--- src/rtl/csa_dot_accum.sv ---
// csa_dot_accum: carry-save dot-product accumulator with a segmented multi-cycle resolve adder
module csa_dot_accum #(
  parameter int IN_W  = 18,
  parameter int ACC_W = 32,
  parameter int SEG_W = 8
) (
  input  logic             clk,
  input  logic             rst,
  input  logic             in_valid,
  output logic             in_ready,
  input  logic [IN_W-1:0]  in_s,
  input  logic [IN_W-1:0]  in_c,
  input  logic             in_last,
  output logic             out_valid,
  input  logic             out_ready,
  output logic [ACC_W-1:0] out_sum
);
  localparam int NSEG = ACC_W / SEG_W;
  localparam int SB = NSEG > 1 ? $clog2(NSEG) : 1;
  typedef enum logic [1:0] {ACC, RESOLVE, DONE} state_t;
  state_t state_q, state_d;
  logic [ACC_W-1:0] acc_s_q, acc_s_d, acc_c_q, acc_c_d, res_q, res_d, sum_q, sum_d;
  logic [ACC_W-1:0] s, c, x, y;
  logic [SB-1:0] seg_q, seg_d;
  logic cy_q, cy_d;
  logic [SEG_W:0] seg_sum;
  assign in_ready = state_q == ACC;
  assign out_valid = state_q == DONE;
  assign out_sum = sum_q;
  always_comb begin
    s = ACC_W'(in_s);
    c = ACC_W'(in_c);
    x = acc_s_q ^ acc_c_q ^ s;
    y = ((acc_s_q & acc_c_q) | (acc_s_q & s) | (acc_c_q & s)) << 1;
    seg_sum = {1'b0, acc_s_q[seg_q*SEG_W +: SEG_W]} + {1'b0, acc_c_q[seg_q*SEG_W +: SEG_W]} + {{SEG_W{1'b0}}, cy_q};
    state_d = state_q;
    acc_s_d = acc_s_q;
    acc_c_d = acc_c_q;
    res_d = res_q;
    sum_d = sum_q;
    seg_d = seg_q;
    cy_d = cy_q;
    if (state_q == ACC && in_valid) begin
      acc_s_d = x ^ y ^ c;
      acc_c_d = ((x & y) | (x & c) | (y & c)) << 1;
      state_d = in_last ? RESOLVE : ACC;
      seg_d = in_last ? '0 : seg_q;
      cy_d = in_last ? 1'b0 : cy_q;
    end else if (state_q == RESOLVE) begin
      res_d[seg_q*SEG_W +: SEG_W] = seg_sum[SEG_W-1:0];
      cy_d = seg_sum[SEG_W];
      seg_d = seg_q + 1'b1;
      if (seg_q == SB'(NSEG - 1)) begin
        state_d = DONE;
        sum_d = res_d;
      end
    end else if (state_q == DONE && out_ready) begin
      acc_s_d = '0;
      acc_c_d = '0;
      seg_d = '0;
      cy_d = 1'b0;
      state_d = ACC;
    end
  end
  always_ff @(posedge clk) begin
    if (rst) begin
      state_q <= ACC;
      acc_s_q <= '0;
      acc_c_q <= '0;
      res_q <= '0;
      sum_q <= '0;
      seg_q <= '0;
      cy_q <= 1'b0;
    end else begin
      state_q <= state_d;
      acc_s_q <= acc_s_d;
      acc_c_q <= acc_c_d;
      res_q <= res_d;
      sum_q <= sum_d;
      seg_q <= seg_d;
      cy_q <= cy_d;
    end
  end
endmodule

--- config.mk ---
export PLATFORM = ihp-sg13g2
export DESIGN_NAME = csa_dot_accum
export DESIGN_NICKNAME = d
export VERILOG_FILES = /design/src/rtl/csa_dot_accum.sv
export SDC_FILE = /design/constraint.sdc
export NUM_CORES = 1
export LEC_CHECK = 0
export BUFFER_PORTS_ARGS = -buffer_cell sg13g2_buf_4
export CAP_MARGIN = 20
export CORE_MARGIN = 20
export CORE_UTILIZATION = 45
export CTS_CLUSTER_DIAMETER = 50
export DETAILED_ROUTE_END_ITERATION = 8
export SETUP_SLACK_MARGIN = 0.05
export SLEW_MARGIN = 20
export SYNTH_ARGS = -nofsm -noshare
export SYNTH_HDL_FRONTEND = slang
export SYNTH_SLANG_ARGS = --single-unit
--- constraint.sdc ---
create_clock -name clk -period 1.8 [get_ports clk]
set_input_delay 0.18 -clock clk [delete_from_list [all_inputs] [get_ports clk]]
set_output_delay 0.18 -clock clk [all_outputs]
set_load 0.02 [all_outputs]
Word-level counts from Yosys, hierarchy flattened
Index checks and enable logic that the tools add are counted.
{ "word_totals": {"register_bits": 132, "input_bits": 41, "output_inout_bits": 34, "wordCells": 65} }
{ "op_classes": {"n_addsub": 4, "eq_ne": 6, "shift": 4, "n_mux": 19, "bitwise": 15, "n_reduce_logical": 10} }
{ "ops": {"columns": ["cell", "n"], "rows": [
  ["32-bit two-way mux", 6],
  ["31-bit by 18-bit AND with 31-bit output", 4],
  ["31-bit OR", 4],
  ["32-bit by 6-bit variable part select with 8-bit output", 2],
  ["32-bit by 18-bit XOR with 32-bit output", 2],
  ["32-bit XOR", 2],
  ["31-bit AND", 2],
  ["5-bit negation with 34-bit output", 1],
  ["8-bit by 34-bit variable shift with 32-bit output, first input constant", 1],
  ["8-bit by 34-bit variable part select with 32-bit output", 1],
  ["32-bit bitwise mux", 1],
  ["2-bit two-way mux", 7],
  ["8-bit by 8-bit adder with 9-bit output", 1],
  ["9-bit by 1-bit adder with 9-bit output", 1],
  ["2-bit AND reduction", 4],
  ["1-bit two-way mux", 5],
  ["2-bit equality test, second input constant", 2],
  ["2-bit inequality test, second input constant", 2],
  ["3-bit by 2-bit inequality test with 1-bit output, second input constant", 1],
  ["3-bit AND reduction", 1],
  ["3-bit nonzero test", 1],
  ["2-bit by 1-bit adder with 2-bit output, second input constant", 1],
  ["2-bit by 1-bit equality test with 1-bit output, second input constant", 1],
  ["1-bit logical AND", 2],
  ["other kinds (3)", 3]
]} }

Longest topological paths before layout
Gate-level depths: netlist of run 1.
{ "logic_depth": {"word_depth": 7, "ltp_mapped": 11, "ltp_nobuf": 7} }

Worst setup path after synthesis of run 1
No wires, ideal clock.
{ "synth_timing": {"path_type": "reg2reg", "start": "reg seg_q[1]", "end": "reg sum_q[31] (netlist: out_sum[31])", "setup_ns": 0.127, "t_arrival_ns": 1.389, "t_required_ns": 1.673, "path_slack_ns": 0.284, "path_stages_with_launch": 10, "path_buffers": 2, "period_less_slack_ns": 1.516, "cell_sequence": "dfrbpq_1 buf_8 mux2_1 mux2_1 a221oi_1 o21ai_1 buf_4 o21ai_1 mux2_1 o21ai_1"} }
{ "synth_between": {"elab_chain_cells": 5, "word_cells_on_any_way": 10, "cone_classes": "add/sub (3); eq/ne (1); shift (4); mux (1); reduce/logical (1)"} }
{ "synth_lines": {"columns": ["element", "line_no", "text"], "rows": [
  ["start, declared", "24", "logic [SB-1:0] seg_q, seg_d;"],
  ["start signal, assigned", "80", "seg_q <= seg_d;"],
  ["32-bit by 6-bit variable part select with 8-bit output", "35", "seg_sum = {1'b0, acc_s_q[seg_q*SEG_W +: SEG_W]} + {1'b0, acc_c_q[seg_q*SEG_W +: SEG_W]} + {{SEG_W{1'b0}}, cy_q ..."],
  ["8-bit by 8-bit adder with 9-bit output", "35", null],
  ["9-bit by 1-bit adder with 9-bit output", "35", null],
  ["8-bit by 34-bit variable part select with 32-bit output", "50", "res_d[seg_q*SEG_W +: SEG_W] = seg_sum[SEG_W-1:0];"],
  ["32-bit bitwise mux", "50", null],
  ["end signal, assigned", "79", "sum_q <= sum_d;"],
  ["end, declared", "22", "logic [ACC_W-1:0] acc_s_q, acc_s_d, acc_c_q, acc_c_d, res_q, res_d, sum_q, sum_d;"]
]} }
Parallel ways exist; a longest one is shown, timed or not.
A chain may end at the register's enable or synchronous reset.

Worst setup path after layout of run 1
{ "layout_timing": {"start": "reg seg_q[1]", "end": "reg res_q[7]"} }
{ "layout_between": {"elab_chain_cells": 5, "word_cells_on_any_way": 8, "cone_classes": "add/sub (3); shift (4); mux (1)"} }
{ "layout_lines": {"columns": ["element", "line_no", "text"], "rows": [
  ["32-bit by 6-bit variable part select with 8-bit output", "35", null],
  ["8-bit by 8-bit adder with 9-bit output", "35", null],
  ["9-bit by 1-bit adder with 9-bit output", "35", null],
  ["8-bit by 34-bit variable part select with 32-bit output", "50", null],
  ["32-bit bitwise mux (*)", "50", null],
  ["end signal, assigned", "78", "res_q <= res_d;"],
  ["end, declared", "22", null]
]} }
Mark *: on every way between the ends. The rest lies on a longest branch, timed or not.

==> flow_summary.toml, run 1 <==
[power_and_ir_drop]
p_per_area_mw_per_mm2 = 511.1
irDropWorstVdd_uv = 13440
power_frac_seq_pct = 46.7
switching_share_pct = 19.43
p_switching_mw = 1.685
fin_total_pwr_mw = 8.671
power.internal_mw = 6.985
clockPowerShare_pct = 42.4
power_frac_comb_pct = 10.9
p_leak_nw = 869.6

[place]
place_inst = 1048
place_hpwl_um = 20490
place_area_mm2 = 0.01536
dp_slack_ns = 0.03828
port_buffers = 74
place.gp.congestion = 0.5092

[yosys]
synth_warnings = 1
seq_area_frac_synth_pct = 45.16
yosys_register_bits = 124
syn_avg_cell_area_um2 = 15.83
synth.cell_area_mm2 = 0.01345
syn_inst = 850
ys_types = 29

[timing]
setup_slack_ns = 0.1136
max_freq_ghz = 0.5930
relSlewSlack_pct = 85.67
post-route-period-util_pct = 93.69
finalMaxSlewViolations = 0
tightest_slew_ns = 0.3593
rsz0062_at_grt = "yes"
timing.hold.ws_ns = 0.07912
hold_violations = 0
drv_fanout = 1
clock_skew_ns = 0.007220
setup_tns_ns = 0
period_minus_slack_ns = 1.686
setup_violations = 0

[floorplan]
design.core.area_mm2 = 0.02931
n_tap_cell = 0
die_h_um = 212.9
start_util_pct = 45.89
num_rows = 45
die_area_mm2 = 0.04532
chipWidth_um = 212.9
io_pins = 75

[worst_hold_path]
holdCritPathClass = "in2reg"
whs_path_depth = 4

[global_route]
grt_max_degree = 17
grt_use_total_pct = 7.783
antenna_found_initial = 0
overflow = 0
grt_pass1_vias = 6285
grt_pass1_wl_um = 40570

[routing]
ant_nets = 0
initialDrtViolationCount = 215
wl_per_cell_um = 23.31
via_per_inst = 5.537
vias = 6130
route.detailed.drc = 0
drt_wl_total_um = 25810
dr.pass1.iters = 4

[critical_path]
cp-start-kind = "register"
cpMostUsedCell = "o21ai_1"
slowest_stage = "dfrbpq_1"
worst-path-buf-inv = 2
startpoint = "seg_q[1]"
crit_fanout = 7
endpoint = "res_q[7]"
path_cells = "buf_1 -> mux4_1 -> or2_1 -> a21oi_1 -> o21ai_1 -> buf_2 -> o21ai_1 -> mux2_1 -> o21ai_1"
cp_num_cells = 9
r2r_start = "seg_q[1]"
cp_data_required_time_ns = 2.04
worstSetupEndpointType = "register"
critPathTopFamily = "multiplexers"
rrSetupSlack_ns = 0.11
crit_type = "reg2reg"
critical_path_arrival_ns = 1.92
cpPeakStageDelay_ns = 0.26
regToRegEndpoint = "res_q[7]"
r2r_cells = 9

[clock_tree]
clock_latency_ns = 0.37
cts_sinks = 124
htree_num_levels = 5
clk_pin_slew_ns = 0.03
cts_buffers = 49
cts_tree = "built"
cts.path.max_buffers = 3
cts_root_buf = "buf_8"

[flow_run]
maxCapViolations = 0

[cells_and_area]
drive_above_1_share_pct = 12.65
fin_area_mm2 = 0.01697
fin_util_pct = 57.88
stdcell_count = 1107
area_growth_pct = 26.13
fill_cells = 1618
nets = 1146
antenna_cells = 0

[outcome]
violations = "max-fanout violations"
outcome = "finished, violations left"
## cells by family (layout without fill, tap and decap cells)
family | Yosys count | in the layout | share of synthesized area (%)
DFF | 124 | 124 | 45.16
buffers and inverters | 89 | 223 | 5.287
muxes | 18 | 18 | 4.653
xor gates and xnor gates | 111 | 111 | 11.98
other | 1 | 124 | 0.05395
AOI/OAI and AO/OA | 213 | 213 | 15.40
and+or+nand+nor | 294 | 294 | 17.47
## cells in the final DEF (no fill, tap or decap), types with 15 or more instances in the layout
cell type,netlist,routed
nand2_1,135,135
dfrbpq_1,124,124
tiehi,1,124
a21oi_1,93,93
o21ai_1,81,81
xnor2_1,77,77
buf_4,4,76
nor2_1,75,75
buf_1,53,54
buf_8,2,35
xor2_1,34,34
a21o_1,32,32
nor3_1,29,29
inv_1,24,28
buf_16,1,16
mux4_1,15,15
## worst min-delay path by stage
stage               startpoint  slack [ns]          to
CTS                    in_last        0.06  state_q[0]
global placement     res_q[15]        0.28   res_q[15]
floorplan            res_q[15]        0.27   res_q[15]
finish                 in_last        0.08  state_q[0]
global route           in_c[4]        0.06  acc_c_q[5]
detailed placement   res_q[15]        0.28   res_q[15]
## flip-flops by register name, summed over array words and instances (netlist names)
register	cells
acc_s_q	32
cy_q	1
res_q	24
acc_c_q	31
out_sum	32
state_q	2
seg_q	2
## Yosys cell counts (all sizes together)
library cell  instances  area [µm²]
a21o                 32       406.4
a21oi                93       843.7
a221oi                3       43.55
a22oi                 4       43.39
and2                  7       63.50
and3                  5       63.50
buf                  65       580.6
dfrbpq              124        6075
inv                  24       130.6
mux2                  3       54.43
mux4                 15       571.5
nand2               135       979.8
nand2b                8       72.58
nand3                12       108.9
nand3b                1       12.70
nand4                 1       10.89
nor2                 75       544.3
nor2b                 7       63.50
nor3                 29       263.1
o21ai                81       734.8
or2                   3       27.22
or3                  11       139.7
tiehi                 1       7.258
xnor2                77        1118
xor2                 34       493.5
## area by class of cell
type / instances / area, µm² / share of cell area, %
Timing Repair Buffer: 146 / 1677 / 9.881
Tie cell: 124 / 899.9 / 5.304
Clock buffer: 49 / 1504 / 8.865
Clock inverter: 4 / 21.77 / 0.1283
Multi-Input combinational cell: 636 / 6659 / 39.25
Inverter: 24 / 130.6 / 0.7700
Sequential cell: 124 / 6075 / 35.80
## per-layer routing
layer   routed length [µm]  track usage (%)
Metal2               13820            19.32
Metal3               11290            12.28
Metal4                 680           0.3650
Metal5                  21                0
## repair_timing
| item | CTS | global route |
|---|---|---|
| hold buffers | 1 | 0 |
| setup buffers | 0 | 5 |
| hold endpoints to repair | 1 | 0 |
| gates resized for setup | 1 | 1 |
| setup endpoints to repair | 3 | 24 |
| pin swaps | 0 | 5 |
## power by group through the flow
stage               Sequential [mW]  Clock (mW)  Combinational [mW]
floorplan                      4.01           0               0.712
global placement               4.09           0               0.899
detailed placement             4.09           0               0.913
CTS                            4.06        3.72               0.918
global route                   4.07        3.87                1.05
finish                         4.05        3.67               0.944
## tightest hold or removal path: stages
cell and delay (ns):
buf_4 0.06, nor2b_1 0.06, a22oi_1 0.07, nor2_1 0.04
Power figures use the tool's default switching activity.
==> run 2: changes to the inputs <==
Settings changed: CTS_BUF_LIST set to sg13g2_buf_16.
==> flow_summary.toml, run 2 (synthesis results as in run 1) <==
[outcome]
outcome = "finished, violations left"
violations = "max-fanout violations"

[clock_tree]
clock_latency_ns = 0.29
cts_tree = "built"
cts.path.max_buffers = 3
cts_root_buf = "buf_16"
cts_hold_buf = 0
clk_pin_slew_ns = 0.02
htree_num_levels = 5
cts_sinks = 124
cts_buffers = 49

[floorplan]
num_rows = 45
start_util_pct = 45.89
design.core.area_mm2 = 0.02931
die_area_mm2 = 0.04532
io_pins = 75
n_tap_cell = 0
chipWidth_um = 212.9
die_h_um = 212.9

[timing]
setup_slack_ns = 0.1395
timing.hold.ws_ns = 0.07994
clock_skew_ns = 0.009638
setup_violations = 0
finalMaxSlewViolations = 0
drv_fanout = 1
post-route-period-util_pct = 92.25
rsz0062_at_grt = "no"
setup_tns_ns = 0
max_freq_ghz = 0.6022
hold_violations = 0
tightest_slew_ns = 0.3608
relSlewSlack_pct = 85.61
period_minus_slack_ns = 1.661

[cells_and_area]
drive_above_1_share_pct = 12.75
final_common_cell = "nand2_1"
nets = 1145
antenna_cells = 0
layout_common_cells = "nand2_1, dfrbpq_1, tiehi"
area_growth_pct = 31.36
fin_util_pct = 60.28
fill_cells = 1543

[global_route]
grt_pass1_wl_um = 41060
grt_max_degree = 17
grt_use_total_pct = 7.884
overflow = 0
antenna_found_initial = 0
grt_pass1_vias = 6292

[routing]
route.detailed.drc = 0
wl_per_cell_um = 23.56
dr.pass1.iters = 4
initialDrtViolationCount = 249
vias = 6115
drt_wl_total_um = 26060
via_per_inst = 5.529
ant_nets = 0

[critical_path]
critical_path_arrival_ns = 1.82
cpPeakStageDelay_ns = 0.26
r2r_cells = 9
crit_type = "reg2reg"
cp_data_required_time_ns = 1.96
slowest_stage = "dfrbpq_1"
worstSetupEndpointType = "register"
regToRegEndpoint = "res_q[7]"
r2r_start = "seg_q[1]"
cpMostUsedCell = "o21ai_1"
path_cells = "buf_1 -> mux4_1 -> or2_1 -> a21oi_1 -> o21ai_1 -> buf_2 -> o21ai_1 -> mux2_2 -> o21ai_1"
rrSetupSlack_ns = 0.14
crit_fanout = 7
cp-start-kind = "register"

[place]
port_buffers = 74
dp_slack_ns = 0.03828
place_hpwl_um = 20490
place.gp.congestion = 0.5092

[power_and_ir_drop]
p_leak_nw = 849.8
irDropWorstVdd_uv = 14380
fin_total_pwr_mw = 10.22
p_per_area_mw_per_mm2 = 578.3

[worst_hold_path]
hold_path_end = "acc_c_q[1]"
holdCritPathClass = "in2reg"
whs_path_depth = 3
min-delay-start = "in_c[0]"

[flow_run]
maxCapViolations = 0
-- run 2: changes by cell type in the layout (fill, tap and decap cells not counted) --
cell           change
mux2_2             +1
dlygate4sd3_1      -1
buf_16            +33
mux2_1             -1
buf_8             -33
-- run 2: timing repair --
action                     4_1_cts  5_1_grt
hold endpoints to repair         0        0
gates resized for setup          1        2
setup buffers                    0        5
setup endpoints to repair        3       23
pin swaps                        0        7
-- run 2: metrics by stage --
step                area (µm²)  instances
global placement         15360       1048
floorplan                14340        973
finish                   17670       1106
global route             17670       1106
CTS                      17610       1101
detailed placement       15360       1048
-- run 2: worst max path at each step --
stage | startpoint | to | slack [ns]
2_1_floorplan | seg_q[1] | out_sum[31] | 0.28
3_3_place_gp | seg_q[1] | cy_q | 0.09
3_5_place_dp | seg_q[1] | cy_q | 0.04
4_1_cts | seg_q[1] | cy_q | 0.06
5_1_grt | seg_q[1] | out_sum[31] | 0.06
6_report | seg_q[1] | res_q[7] | 0.14
-- run 2: metal layers --
layer   wire length, µm  track usage [%]  up-vias  share of wire, %
Metal5                0                0        -                 0
Metal4              796           0.3156        0               3.1
Metal3            11380            12.38       94                44
Metal2            13890            19.70     2668                53
Metal1                -                -     3353                 -
-- run 2: worst max-delay path: cells and delay by family, from the launching register on --
family / cells / cell delay [ns]
buf+inv: 2 / 0.28
simple gates: 1 / 0.13
flops: 1 / 0.26
mux: 2 / 0.45
compound gates: 4 / 0.41
-- run 2: report_power, final --
group | internal [mW] | switching [mW]
clock network | 3.94 | 1.27
logic | 0.432 | 0.514
registers | 3.92 | 0.134
-- run 2: cell type report --
type / instances / area, µm² / area share, %
multi-input cells: 636 / 6661 / 37.69
flip-flops and latches: 124 / 6075 / 34.38
clock buffers: 49 / 2223 / 12.58
repair buffers: 145 / 1660 / 9.395
tie cells: 124 / 899.9 / 5.093
inverters: 24 / 130.6 / 0.7393
clock inverters: 4 / 21.77 / 0.1232
==> run 3: changes to the inputs <==
Settings changed: CORE_ASPECT_RATIO set to 0.9.
==> flow_summary.toml, run 3 (synthesis results as in run 1) <==
[outcome]
outcome = "finished, violations left"
violations = "max-fanout violations"

[power_and_ir_drop]
fin_total_pwr_mw = 10.21
p_per_area_mw_per_mm2 = 577.6
irDropWorstVdd_uv = 17290
p_leak_nw = 826.9

[routing]
initialDrtViolationCount = 268
wl_per_cell_um = 23.85
ant_nets = 0
vias = 6056
dr.pass1.iters = 4
metal4_length_um = 449
route.detailed.drc = 0
wl_metal2_um = 13550
dr_wl_metal3_um = 12400
drt_wl_total_um = 26400
via_per_inst = 5.471

[timing]
drv_fanout = 1
relSlewSlack_pct = 84.69
post-route-period-util_pct = 89.56
setup_slack_ns = 0.1879
hold_violations = 0
period_minus_slack_ns = 1.612
clock_skew_ns = 0.01090
setup_violations = 0
max_freq_ghz = 0.6203
finalMaxSlewViolations = 0
setup_tns_ns = 0
rsz0062_at_grt = "no"
tightest_slew_ns = 0.3838

[cells_and_area]
nets = 1146
stdcell_count = 1107
antenna_cells = 0
area_growth_pct = 31.44
final_common_cell = "nand2_1"
layout_common_cells = "nand2_1, tiehi, dfrbpq_1"
fin_util_pct = 61.22
drive_above_1_share_pct = 13.19

[critical_path]
r2r_start = "seg_q[0]"
crit_fanout = 8
regToRegEndpoint = "out_sum[29]"
cpPeakStageDelay_ns = 0.25
cp-start-kind = "register"
worst-path-buf-inv = 4
critPathTopFamily = "buffers and inverters"
rrSetupSlack_ns = 0.19
path_cells = "buf_8 -> mux4_1 -> or2_1 -> a21oi_1 -> o21ai_1 -> buf_2 -> o21ai_1 -> buf_1 -> xnor2_1 -> buf_2 -> o21ai_1"
r2r_cells = 11
critical_path_arrival_ns = 1.76
crit_type = "reg2reg"
cp_data_required_time_ns = 1.95
worstSetupEndpointType = "register"
slowest_stage = "mux4_1"
cpMostUsedCell = "o21ai_1"

[place]
port_buffers = 74
dp_slack_ns = 0.01653
place_hpwl_um = 20580
place.gp.congestion = 0.5116
place_inst = 1047

[global_route]
grt_use_total_pct = 8.003
antenna_found_initial = 0
grt_max_degree = 17
grt_pass1_wl_um = 41700
overflow = 0
grt_pass1_vias = 6218

[clock_tree]
clk_pin_slew_ns = 0.02
cts_sinks = 124
cts_tree = "built"
cts.path.max_buffers = 3
cts_root_buf = "buf_16"
htree_num_levels = 5
clock_latency_ns = 0.29
cts_hold_buf = 0
cts_buffers = 49

[worst_hold_path]
hold_path_end = "acc_c_q[19]"
min-delay-start = "rst"
holdCritPathClass = "in2reg"
whs_path_depth = 2

[floorplan]
design.core.area_mm2 = 0.02888
num_rows = 42
n_tap_cell = 0
io_pins = 75
die_area_mm2 = 0.04534
start_util_pct = 46.58
chipWidth_um = 222.3
die_h_um = 204.0

[flow_run]
maxCapViolations = 0
==> run 3: cell count changes in the layout (fill, tap and decap cells not counted) <==
cell	previous run	this run
buf_4	76	75
dfrbpq_2	0	2
dfrbpq_1	124	122
buf_1	54	52
buf_2	13	17
==> run 3: final cells by class <==
| type | instances | area, µm² |
|---|---|---|
| Inverter | 24 | 130.6 |
| Tie cell | 124 | 899.9 |
| Sequential cell | 124 | 6078 |
| Fill cell | 1501 | 11200 |
| Clock inverter | 4 | 21.77 |
| Multi-Input combinational cell | 636 | 6661 |
| Clock buffer | 49 | 2223 |
| Timing Repair Buffer | 146 | 1667 |
==> run 3: repair_timing <==
item	CTS	global route
endpoints found under the setup margin	4	23
resized for setup	0	10
setup buffers	2	5
pin swaps	2	2
hold endpoints to repair	0	0
==> run 3: per-stage QoR <==
| step | hold WS (ns) | cell area (µm²) |
|---|---|---|
| floorplan | 0.2663 | 14340 |
| global placement | 0.2829 | 15350 |
| detailed placement | 0.2860 | 15350 |
| CTS | 0.02996 | 17610 |
| global route | 0.04329 | 17680 |
| finish | 0.05920 | 17680 |
==> run 3: how the worst max path moves through the flow <==
stage	from	endpoint	slack, ns	cells past startpoint
CTS	seg_q[0]	res_q[22]	0.07	9
detailed placement	seg_q[0]	res_q[15]	0.02	8
floorplan	seg_q[1]	out_sum[31]	0.28	9
finish	seg_q[0]	out_sum[29]	0.19	11
global route	seg_q[0]	out_sum[29]	0.05	11
global placement	seg_q[0]	res_q[23]	0.09	9
==> run 3: worst register-to-register path, delay by kind of cell, from the launching register on <==
family                 cells  stage delay, ns
buffers and inverters      4            0.42
AO/OA/AOI/OAI              4            0.39
multiplexers               1            0.25
flip-flops                 1            0.21
AND/OR/NAND/NOR            1            0.13
XOR/XNOR                   1            0.06
==> run 3: routing by layer <==
layer,vias up,part of all wire [%],GRT usage (%)
Metal5,-,0,0
Metal4,0,1.7,0.08650
Metal3,75,47,13.61
Metal2,2630,51,18.79
Metal1,3351,-,-
==> run 3: where the power goes <==
| part | internal, mW | switching, mW | total [mW] |
|---|---|---|---|
| logic | 0.422 | 0.517 | 0.938 |
| registers | 3.92 | 0.131 | 4.06 |
| clock network | 3.94 | 1.28 | 5.22 |
| total | 8.29 | 1.93 | 10.2 |
